File: config.mk
export PLATFORM = ihp-sg13g2
export DESIGN_NAME = raccoon_master32
export DESIGN_NICKNAME = d
export VERILOG_FILES = /design/src/rtl/raccoon_master32.sv
export SDC_FILE = /design/constraint.sdc
export NUM_CORES = 1
export LEC_CHECK = 0
export BUFFER_PORTS_ARGS = -buffer_cell sg13g2_buf_4
export CAP_MARGIN = 30
export CORE_MARGIN = 25
export CORE_UTILIZATION = 40
export DETAILED_ROUTE_END_ITERATION = 8
export GPL_TIMING_DRIVEN = 0
export PLACE_DENSITY_LB_ADDON = 0.1
export SYNTH_ARGS = -nofsm -noshare
export SYNTH_HDL_FRONTEND = slang
export SYNTH_SLANG_ARGS = --single-unit
File: constraint.sdc
create_clock -name CLK -period 1.2 [get_ports CLK]
set_input_delay 0.12 -clock CLK [delete_from_list [all_inputs] [get_ports CLK]]
set_output_delay 0.12 -clock CLK [all_outputs]
set_load 0.05 [all_outputs]
File: src/rtl/raccoon_master32.sv
// Single-outstanding 32-bit Raccoon ring master: CPU request -> ring packet -> response strobe.
// Optional response timeout is compiled in with `define RACCOON_MASTER_TIMEOUT_EN.
module raccoon_master32 #(
  parameter logic [3:0]  MASTER_ID      = 4'h1,
  parameter logic [15:0] TIMEOUT_CYCLES = 16'd1024
) (
  input  logic        CLK,
  input  logic        RST,
  input  logic [63:0] RaccIn,
  output logic [63:0] RaccOut,
  input  logic        REQ_VALID,
  output logic        REQ_READY,
  input  logic [3:0]  REQ_WMASK,
  input  logic [31:0] REQ_ADDR,
  input  logic [31:0] REQ_WDATA,
  output logic        RSP_VALID,
  output logic [31:0] RSP_RDATA,
  output logic        RSP_ERR
);

  typedef enum logic [1:0] {IDLE, SEND, WAIT} state_t;

  state_t      state_q;
  logic [63:0] din_q;
  logic [63:0] raccout_q;
  logic [63:0] pkt_q;
  logic [3:0]  tag_q;
  logic [3:0]  cur_tag_q;
  logic        armed_q;
  logic        ready_q;
  logic        rsp_valid_q;
  logic [31:0] rsp_rdata_q;
  logic        rsp_err_q;
  logic        unused_ok;

  logic din_busy;
  logic din_own;
  logic din_cur;
  logic din_stale;

  // Own packets are only "current" while a transaction is outstanding; anything else of ours is stale.
  assign din_busy  = din_q[63];
  assign din_own   = din_busy && (din_q[61:58] == MASTER_ID);
  assign din_cur   = din_own && (din_q[57:54] == cur_tag_q) && (state_q != IDLE);
  assign din_stale = din_own && !din_cur;

`ifdef RACCOON_MASTER_TIMEOUT_EN
  logic [15:0] cnt_q;
  assign unused_ok = ^{REQ_ADDR[31:20], REQ_ADDR[1:0]};
`else
  assign unused_ok = ^{REQ_ADDR[31:20], REQ_ADDR[1:0], TIMEOUT_CYCLES};
`endif

  always_ff @(posedge CLK) begin
    if (!RST) begin
      state_q     <= IDLE;
      din_q       <= '0;
      raccout_q   <= '0;
      pkt_q       <= '0;
      tag_q       <= '0;
      cur_tag_q   <= '0;
      armed_q     <= 1'b0;
      ready_q     <= 1'b1;
      rsp_valid_q <= 1'b0;
      rsp_rdata_q <= '0;
      rsp_err_q   <= 1'b0;
`ifdef RACCOON_MASTER_TIMEOUT_EN
      cnt_q       <= '0;
`endif
    end else begin
      din_q       <= RaccIn;
      raccout_q   <= din_stale ? 64'd0 : din_q;
      rsp_valid_q <= 1'b0;
      rsp_rdata_q <= '0;
      rsp_err_q   <= 1'b0;
      case (state_q)
        IDLE: begin
          if (REQ_VALID && ready_q) begin
            pkt_q     <= {2'b11, MASTER_ID, tag_q, REQ_WMASK, REQ_ADDR[19:2], REQ_WDATA};
            cur_tag_q <= tag_q;
            tag_q     <= tag_q + 4'd1;
            armed_q   <= 1'b0;
            ready_q   <= 1'b0;
            state_q   <= SEND;
          end
        end
        SEND: begin
          // First SEND cycle only arms, so the packet leaves two edges after acceptance.
          if (!armed_q) begin
            armed_q <= 1'b1;
          end else if (!din_busy || din_stale) begin
            raccout_q <= pkt_q;
            state_q   <= WAIT;
`ifdef RACCOON_MASTER_TIMEOUT_EN
            cnt_q     <= '0;
`endif
          end
        end
        WAIT: begin
          if (din_cur) begin
            raccout_q   <= '0;
            rsp_valid_q <= 1'b1;
            rsp_err_q   <= din_q[62];
            rsp_rdata_q <= din_q[62] ? 32'd0 : din_q[31:0];
            ready_q     <= 1'b1;
            state_q     <= IDLE;
          end
`ifdef RACCOON_MASTER_TIMEOUT_EN
          else if (cnt_q == TIMEOUT_CYCLES - 16'd1) begin
            rsp_valid_q <= 1'b1;
            rsp_err_q   <= 1'b1;
            ready_q     <= 1'b1;
            state_q     <= IDLE;
          end else begin
            cnt_q <= cnt_q + 16'd1;
          end
`endif
        end
        default: state_q <= IDLE;
      endcase
    end
  end

  assign RaccOut   = raccout_q;
  assign REQ_READY = ready_q;
  assign RSP_VALID = rsp_valid_q;
  assign RSP_RDATA = rsp_rdata_q;
  assign RSP_ERR   = rsp_err_q;

endmodule

==> results.toml, run 1 <==
[power_and_ir_drop]
power.ir.vdd_worst_uv = 15400
pwr-share-seq_pct = 56.6
areal_power_density_over_the_cells_nw_per_um2 = 742
leakage_nw = 1090
switching_portion_of_total_power_pct = 16.1
cell_internal_pwr_mw = 16.1
p_comb_share_pct = 8.3
switching_power_mw = 3.10
pwr-share-clk_pct = 35.1

[cts]
max-clock-path-buffers = 3
tritoncts_num_sinks = 229
cts_root_buf = "sg13g2_buf_8"
worst_setup_hold_path_clk_slew_ns = 0.03
worst_skew_pair.late_latency_ns = 0.29
cts_buffers = 38
cts_tree = "done"
cts_max_level = 3

[timing]
finalSetupViolations = 87
timing_worst_slew_pin_value_ns = 0.262
fin_hold_ws_ns = 0.0156
finalCriticalPeriod_ns = 1.32
drv_fanout = 0
final.period_utilization_pct = 110
fin_skew_ns = 0.00655
max-slew-margin-rel_pct = 89.6
grt_setup_unrepaired = "yes"
finalHoldViolCount = 0
finalMaxSlewViolations = 0
setup_slack_ns = -0.119
max_clock_freq_mhz = 758

[global_routing]
global_route_wire_length_before_repair_mm = 54.3
gr-total-overflow = 0
number_of_global_route_vias_before_repair = 7038
antenna_found_initial = 0
groute.usage.overall_pct = 7.84
grt_max_degree = 9

[final_layout]
post_route_cells_drive_above_1_share_pct = 24.8
nets = 1535
diodes = 0
area_growth_syn_to_layout_pct = 61.2
utilization_pct = 65.9

[die]
die_height_um = 250
die_w_um = 250
placeableCoreArea_sq_um = 39200
placement_rows = 52
die-area_sq_um = 62600
initial_util_pct = 40.9
io_pins = 234
taps = 0

[detailed_routing]
detailroute.via_count = 6533
avgViaCountPerCell = 4.66
drt_first_iter_violations = 264
first_pass_iters = 4
post_drt_wl_per_cell_um = 26.4
detail-route-antenna-nets = 0
route.detailed.drc = 0
wl_final_mm = 36.9

[setup_path]
endpoint_kind = "register"
timing.critical_path.slowest_cell_delay_ns = 0.19
critical-path-top-delay-family = "simple AND/OR/NAND/NOR gates"
crit_arrival_ns = 1.49
setup.worst_path.start_class = "register"
cp_max_fo = 8
critical_path_buf_inv_count = 4
crit_path_top_delay_cell = "sg13g2_dfrbpq_2"
cp.required_ns = 1.37
critical_path.cell_chain = "xnor2_1 -> nand4_1 -> buf_4 -> nor3_2 -> nor2b_2 -> buf_8 -> buf_16 -> buf_16 -> and2_1"
crit_path_frequent_cell = "sg13g2_buf_16"
worst-setup-path-type = "reg2reg"

[yosys]
synth_simple_gate_area_share_pct = 16.3
synth_compound_area_share_pct = 8.90
synthMuxAreaShare_pct = 0
ys_top_cells_by_area = "sg13g2_dfrbpq_1 70%, sg13g2_and2_1 5.8%, sg13g2_nand2_1 5.5%, sg13g2_a21o_1 4.7%, sg13g2_nor2b_1 3.7%"
yosys_warnings = 1
largest_family_of_logic_cells_by_synthesized_area = "simple AND/OR/NAND/NOR gates"
ys_types = 26
synth.avg_cell_area_sq_um = 21.8
synthFlopType = "sg13g2_dfrbpq_1"
synth_most_common_cell = "sg13g2_dfrbpq_1"
netlist_area_sq_um = 16000
synthDominantCellAreaShare_pct = 69.9
synth_cells = 736
fraction_of_synthesized_cell_area_in_xor_and_xnor_cells_pct = 0.724
netlist_top_cells_count = "229 x sg13g2_dfrbpq_1, 121 x sg13g2_nand2_1, 102 x sg13g2_and2_1, 66 x sg13g2_nor2b_1, 63 x sg13g2_a21oi_1"
synth.ff_latch_count = 229
cell_type_with_the_highest_aggregate_area_in_the_netlist = "sg13g2_dfrbpq_1"
synth_seq_area_share_pct = 69.9

[worst_hold_path]
holdCritPathClass = "in2reg"

[placement]
buffer_ports.inserted = 218
gp_routability_congestion = 0.549
detailedPlacementHpwl_mm = 27.6

[flow_run]
drv_cap = 0

[run_status]
violations = "setup timing"
status = "finished, violations left"
[per-stage QoR]
stage	setup TNS [ns]	cell area (sq um)	cells	setup slack [ns]	power [mW]
finish	-6.10	25900	1402	-0.119	19.2
global route	-11.78	25900	1402	-0.206	19.7
CTS	-5.20	25800	1403	-0.0845	19.3
detailed placement	-51.56	21200	1224	-0.454	12.1
global placement	-14.50	20900	1182	-0.185	12.1
floorplan	0	17700	964	0.0282	11.5
[worst paths after layout]
| kind | startpoint | to | slack, ns | cells after the start |
|---|---|---|---|---|
| worst max-delay path | cur_tag_q[2] | RSP_RDATA[6] | -0.12 | 9 |
| worst min register to register | din_q[4] | RSP_RDATA[4] | 0.26 | 1 |
| worst min-delay path | REQ_ADDR[2] | pkt_q[32] | 0.02 | 3 |
| worst max register to register | cur_tag_q[2] | RSP_RDATA[6] | -0.12 | 9 |
[per-layer routing]
metal | global-route usage [%] | up-vias | routed length, um
Metal1 | - | 3669 | -
Metal3 | 12.2 | 33 | 16000
Metal2 | 19.9 | 2831 | 20900
Metal4 | 0 | 0 | 136
Metal5 | 0 | - | 0
[logic make-up (layout without fill, tap and decap cells)]
logic type,Yosys count,after routing
buffers and inverters,55,493
other,1,229
AND/OR/NAND/NOR,310,310
XOR/XNOR,8,8
AO/OA/AOI/OAI,133,133
flip-flops,229,229
[power by group through the flow]
| stage | combinational, mW | clock (mW) | sequential [mW] |
|---|---|---|---|
| after global routing | 1.74 | 7.13 | 10.9 |
| final | 1.59 | 6.74 | 10.9 |
| after floorplan | 0.481 | 0 | 11.1 |
| after CTS | 1.58 | 6.83 | 10.9 |
| after global placement | 1.14 | 0 | 10.9 |
| after detailed placement | 1.20 | 0 | 10.9 |
[area by class of cell]
cell class | count | area (sq um)
buffer | 48 | 820
clock buffer | 42 | 1690
fill | 1828 | 13400
inverter | 4 | 23.6
multi-input combinational | 451 | 4190
sequential | 229 | 11200
tie | 229 | 1660
timing repair buffer | 399 | 6250
[cells in the final DEF, fill, tap and decap left out, drive strengths merged, types with 2 or more instances in the layout]
master,synthesis,routed
buf,51,373
tiehi,1,229
dfrbpq,229,229
nand2,121,121
dlygate4sd3,0,116
and2,102,102
nor2b,67,67
a21oi,63,63
a21o,60,60
o21ai,8,8
nor2,7,7
xnor2,5,5
nand2b,4,4
inv,4,4
nand3,3,3
xor2,3,3
nand4,2,2
a22oi,2,2
[timing repair]
| action | CTS | global route |
|---|---|---|
| hold buffers | 116 | 0 |
| pin swaps | 71 | 10 |
| hold endpoints to repair | 116 | 0 |
| gates resized for setup | 108 | 26 |
| setup buffers | 24 | 3 |
| endpoints found under the setup margin | 154 | 147 |
[flip-flops by register name, summed over array words and instances (netlist names)]
name       cells
RSP_ERR        1
state_q        2
armed_q        1
cur_tag_q      3
tag_q          4
pkt_q         56
din_q         64
RSP_RDATA     32
RSP_VALID      1
REQ_READY      1
RaccOut       64
[worst register-to-register path: stages, from the launching register on]
cell and delay (ns):
sg13g2_dfrbpq_2 0.19, sg13g2_xnor2_1 0.13, sg13g2_nand4_1 0.17, sg13g2_buf_4 0.13, sg13g2_nor3_2 0.11, sg13g2_nor2b_2 0.14, sg13g2_buf_8 0.10, sg13g2_buf_16 0.08
sg13g2_buf_16 0.07, sg13g2_and2_1 0.08
Note: power is estimated with default switching activity, not from simulation.
==> run 2: changes to the inputs <==
- clock period: 1.2 -> 1.45 ns (I/O delays scaled with it)
==> results.toml, run 2 (synthesis results as in run 1) <==
[run_status]
status = "completed"

[final_layout]
final_design_area_no_fill_sq_um = 24400
nets = 1485
mostFrequentLayoutCell = "sg13g2_buf_4"
diodes = 0
area_growth_syn_to_layout_pct = 52.1
layout.cells.most_common_list = "232 x sg13g2_buf_4, 229 x sg13g2_dfrbpq_1, 229 x sg13g2_tiehi, 121 x sg13g2_nand2_1, 102 x sg13g2_and2_1"
nFillCells = 1955
post_route_cells_drive_above_1_share_pct = 23.2
stdcell_count = 1352

[timing]
fin_hold_ws_ns = 0.0275
finalHoldViolCount = 0
finalSetupViolations = 0
timing_worst_slew_pin_value_ns = 0.258
max-slew-margin-rel_pct = 89.7
final.period_utilization_pct = 93.8
fin_skew_ns = 0.00726
grt_setup_unrepaired = "no"
setup-tns-final_ns = 0
drv_fanout = 0
finalCriticalPeriod_ns = 1.36
finalMaxSlewViolations = 0
max_clock_freq_mhz = 736

[power_and_ir_drop]
leakage_nw = 1130
areal_power_density_over_the_cells_nw_per_um2 = 644
power.ir.vdd_worst_uv = 28700
power_mw = 15.7

[global_routing]
antenna_found_initial = 0
groute.usage.overall_pct = 7.60
number_of_global_route_vias_before_repair = 6766
gr-total-overflow = 0
grt_max_degree = 9
global_route_wire_length_before_repair_mm = 52.3

[die]
taps = 0
initial_util_pct = 40.9
placement_rows = 52
placeableCoreArea_sq_um = 39200
die-area_sq_um = 62600
die_height_um = 250
die_w_um = 250
io_pins = 234

[setup_path]
critical_path.cell_chain = "buf_8 -> inv_1 -> or4_1 -> buf_4 -> a22oi_1 -> buf_4 -> buf_2 -> buf_2 -> nor2b_1 -> a21o_1"
endpoint_kind = "register"
crit_path_top_delay_cell = "sg13g2_dfrbpq_1"
cp_max_fo = 8
worst-setup-path-type = "reg2reg"
timing.critical_path.slowest_cell_delay_ns = 0.18
setup.worst_path.start_class = "register"
crit_arrival_ns = 1.53
critical_path_buf_inv_count = 6
cp.required_ns = 1.63
critical-path-top-delay-family = "buffers and inverters"

[placement]
dpl.cell_count = 1224
gp_routability_congestion = 0.549
dpl_cell_area_sq_um = 21200
detailedPlacementHpwl_mm = 27.6
buffer_ports.inserted = 218

[cts]
tritoncts_num_sinks = 229
cts_buffers = 38
cts_tree = "done"
cts_max_level = 3
worst_setup_hold_path_clk_slew_ns = 0.02
max-clock-path-buffers = 3
worst_skew_pair.late_latency_ns = 0.29
cts_root_buf = "sg13g2_buf_8"

[detailed_routing]
drt_first_iter_violations = 209
detailroute.via_count = 6289
metal4_length_um = 195
post_drt_wl_per_cell_um = 26.6
wl_final_mm = 36.0
avgViaCountPerCell = 4.65
first_pass_iters = 4
detail-route-antenna-nets = 0
metal3_wirelength_mm = 15.7
route.detailed.drc = 0
routed_length_on_metal2_mm = 20.1

[worst_hold_path]
holdCritPathClass = "in2reg"

[flow_run]
drv_cap = 0
## run 2: cell count changes in the layout (fill, tap and decap cells not counted), moves of 4 or more
cell	before	now
sg13g2_buf_16	52	35
sg13g2_dfrbpq_2	7	0
sg13g2_buf_8	32	21
sg13g2_nor2b_1	62	66
sg13g2_buf_4	223	232
sg13g2_dlygate4sd3_1	116	82
sg13g2_nor2b_2	5	1
sg13g2_dfrbpq_1	222	229
## run 2: repair_timing
action | CTS | global route
setup endpoints to repair | 116 | 116
resized for setup | 22 | 23
hold buffers | 68 | 14
setup buffers | 3 | 3
pin swaps | 1 | 2
endpoints found under the hold margin | 68 | 14
## run 2: per-layer routing
metal   share of wire (%)  track usage (%)
Metal5                  0                0
Metal4               0.54                0
Metal3                 44             12.0
Metal2                 56             19.1
## run 2: layout make-up
class                      instances  area [sq um]  area share, %
timing repair buffer             348          4990           20.4
sequential                       229         11200           46.0
multi-input combinational        451          4170           17.1
buffer                            49           651           2.67
tie                              229          1660           6.81
inverter                           4          21.8         0.0892
clock buffer                      42          1690           6.92
## run 2: worst paths after layout
kind,from,end,slack (ns),cells after the start
setup / recovery,din_q[63],RaccOut[24],0.09,10
hold / removal,REQ_ADDR[5],pkt_q[35],0.03,3
setup reg to reg,din_q[63],RaccOut[24],0.09,10
hold reg to reg,din_q[28],RSP_RDATA[28],0.26,1
## run 2: worst reg2reg max path: cells and delay by family, from the launching register on
family	cells	stage delay, ns
compound gates	2	0.19
buf+inv	6	0.63
flops	1	0.18
simple gates	2	0.24
## run 2: where the power goes
group	total, mW	switching, mW	internal [mW]
clock	5.58	1.87	3.70
combinational	1.16	0.579	0.578
sequential	8.98	0.0811	8.90
## run 2: stage by stage
step           util [%]  worst slack, ns
2_1_floorplan         -            0.278
3_3_place_gp       53.2           0.0652
3_5_place_dp       53.9           -0.204
4_1_cts            61.3         0.000842
5_1_grt            62.2          0.00490
6_report           62.2           0.0904
==> run 3: changes to the inputs <==
- CTS_CLUSTER_DIAMETER: not set -> 30
- PLACE_DENSITY: not set -> 0.69
- PLACE_DENSITY_LB_ADDON: 0.1 -> not set
==> results.toml, run 3 (synthesis results as in run 1) <==
[final_layout]
utilization_pct = 71.4
layout.cells.most_common_list = "232 x sg13g2_buf_4, 229 x sg13g2_dfrbpq_1, 229 x sg13g2_tiehi, 121 x sg13g2_nand2_1, 119 x sg13g2_dlygate4sd3_1"
nFillCells = 1583
mostFrequentLayoutCell = "sg13g2_buf_4"
diodes = 0
final_design_area_no_fill_sq_um = 28000
stdcell_count = 1487
area_growth_syn_to_layout_pct = 74.8
post_route_cells_drive_above_1_share_pct = 26.3
nets = 1567

[die]
die_w_um = 250
io_pins = 234
taps = 0
placement_rows = 52
initial_util_pct = 40.9
placeableCoreArea_sq_um = 39200
die-area_sq_um = 62600
die_height_um = 250

[setup_path]
r2r_slack_ns = 0.06
cp_max_fo = 8
crit_arrival_ns = 1.67
timing.critical_path.slowest_cell_delay_ns = 0.21
crit_end = "RSP_RDATA[30]"
critical_path_buf_inv_count = 6
critical_path.reg2reg.startpoint = "din_q[63]"
crit_start = "din_q[63]"
crit_path_frequent_cell = "sg13g2_buf_8"
crit_path_top_delay_cell = "sg13g2_or4_1"
worstSetupPathDepth = 10
setup.worst_path.start_class = "register"
critical-path-top-delay-family = "simple AND/OR/NAND/NOR gates"
crit-reg2reg-capture = "RSP_RDATA[30]"
reg2reg_depth = 10
endpoint_kind = "register"
worst-setup-path-type = "reg2reg"
cp.required_ns = 1.72
critical_path.cell_chain = "buf_8 -> inv_1 -> or4_1 -> buf_8 -> nor3_2 -> nor2b_2 -> buf_8 -> buf_16 -> buf_2 -> and2_1"

[timing]
max-slew-margin-rel_pct = 88.5
finalHoldViolCount = 0
drv_fanout = 1
max_clock_freq_mhz = 719
final.period_utilization_pct = 96.0
fin_skew_ns = 0.0118
finalCriticalPeriod_ns = 1.39
timing_worst_slew_pin_value_ns = 0.288
finalMaxSlewViolations = 0
finalSetupViolations = 0
fin_hold_ws_ns = 0.124

[global_routing]
global_route_wire_length_before_repair_mm = 57.2
antenna_found_initial = 0
grt_max_degree = 17
number_of_global_route_vias_before_repair = 7410
gr-total-overflow = 0
groute.usage.overall_pct = 8.21

[detailed_routing]
wl_final_mm = 39.1
detail-route-antenna-nets = 0
detailroute.via_count = 7005
route.detailed.drc = 0
first_pass_iters = 4
post_drt_wl_per_cell_um = 26.3
drt_first_iter_violations = 411
avgViaCountPerCell = 4.71

[power_and_ir_drop]
power.ir.vdd_worst_uv = 18400
leakage_nw = 1030
pwr-share-seq_pct = 38.5
p_comb_share_pct = 5.3
switching_power_mw = 3.89
cell_internal_pwr_mw = 19.5
pwr-share-clk_pct = 56.2
switching_portion_of_total_power_pct = 16.7
areal_power_density_over_the_cells_nw_per_um2 = 833
power_mw = 23.4

[cts]
worst_setup_hold_path_clk_slew_ns = 0.02
worst_skew_pair.late_latency_ns = 0.39
cts_buffers = 82
cts_root_buf = "sg13g2_buf_8"
cts_tree = "done"
max-clock-path-buffers = 3
cts_max_level = 4
tritoncts_num_sinks = 229

[placement]
dpl_cell_area_sq_um = 21200
gp_routability_congestion = 0.536
detailedPlacementHpwl_mm = 27.7
dpl.cell_count = 1224
buffer_ports.inserted = 218

[worst_hold_path]
holdCritPathClass = "in2reg"

[run_status]
violations = "fanout limit"
status = "finished, violations left"

[flow_run]
drv_cap = 0
run 3: worst register-to-register path, stage delays in order (launching register included):
cell	delay, ns
sg13g2_dfrbpq_1	0.18
sg13g2_buf_8	0.08
sg13g2_inv_1	0.04
sg13g2_or4_1	0.21
sg13g2_buf_8	0.10
sg13g2_nor3_2	0.12
sg13g2_nor2b_2	0.15
sg13g2_buf_8	0.11
sg13g2_buf_16	0.08
sg13g2_buf_2	0.11
sg13g2_and2_1	0.11
run 3: power by group through the flow:
stage                     combinational [mW]  clock, mW  sequential [mW]
after floorplan                        0.398          0             9.15
after global placement                 0.935          0             9.04
after detailed placement               0.989          0             9.04
after CTS                               1.23       13.2             8.99
after global routing                    1.35       13.5             9.01
final                                   1.24       13.1             9.00
run 3: cell type report:
type,instances,area [sq um],area share [%]
tie cells,229,1660,5.93
inverters,4,21.8,0.0776
repair buffers,386,5590,19.9
clock inverters,38,252,0.899
clock buffers,101,4470,15.9
flip-flops and latches,229,11200,40.0
multi-input cells,451,4160,14.8
plain buffers,49,660,2.36
run 3: what timing repair did:
item	CTS	global route
setup endpoints to repair	122	105
setup buffers	3	4
endpoints found under the hold margin	119	0
hold buffers	119	0
pin swaps	1	2
resized for setup	25	18
run 3: how the worst min path moves through the flow:
stage / from / end / slack, ns / cells after the start
2_1_floorplan: RaccIn[0] / din_q[0] / 0.24 / 1
3_3_place_gp: din_q[2] / RSP_RDATA[2] / 0.25 / 1
3_5_place_dp: din_q[23] / RSP_RDATA[23] / 0.26 / 1
4_1_cts: RST / RSP_VALID / 0.07 / 3
5_1_grt: RST / din_q[37] / 0.12 / 3
6_report: RST / din_q[37] / 0.12 / 3
run 3: metrics by stage:
step	worst slack (ns)	setup TNS, ns
floorplan	0.278	0
global placement	0.0591	0
detailed placement	-0.248	-13.26
CTS	0.00465	0
global route	-0.00567	-0.00567
finish	0.0586	0
run 3: layer usage:
layer	vias to the layer above	global-route usage (%)	routed length (um)
Metal5	-	0	0
Metal3	115	11.4	14700
Metal2	3093	22.4	23300
Metal1	3797	-	-
Metal4	0	0.292	1090
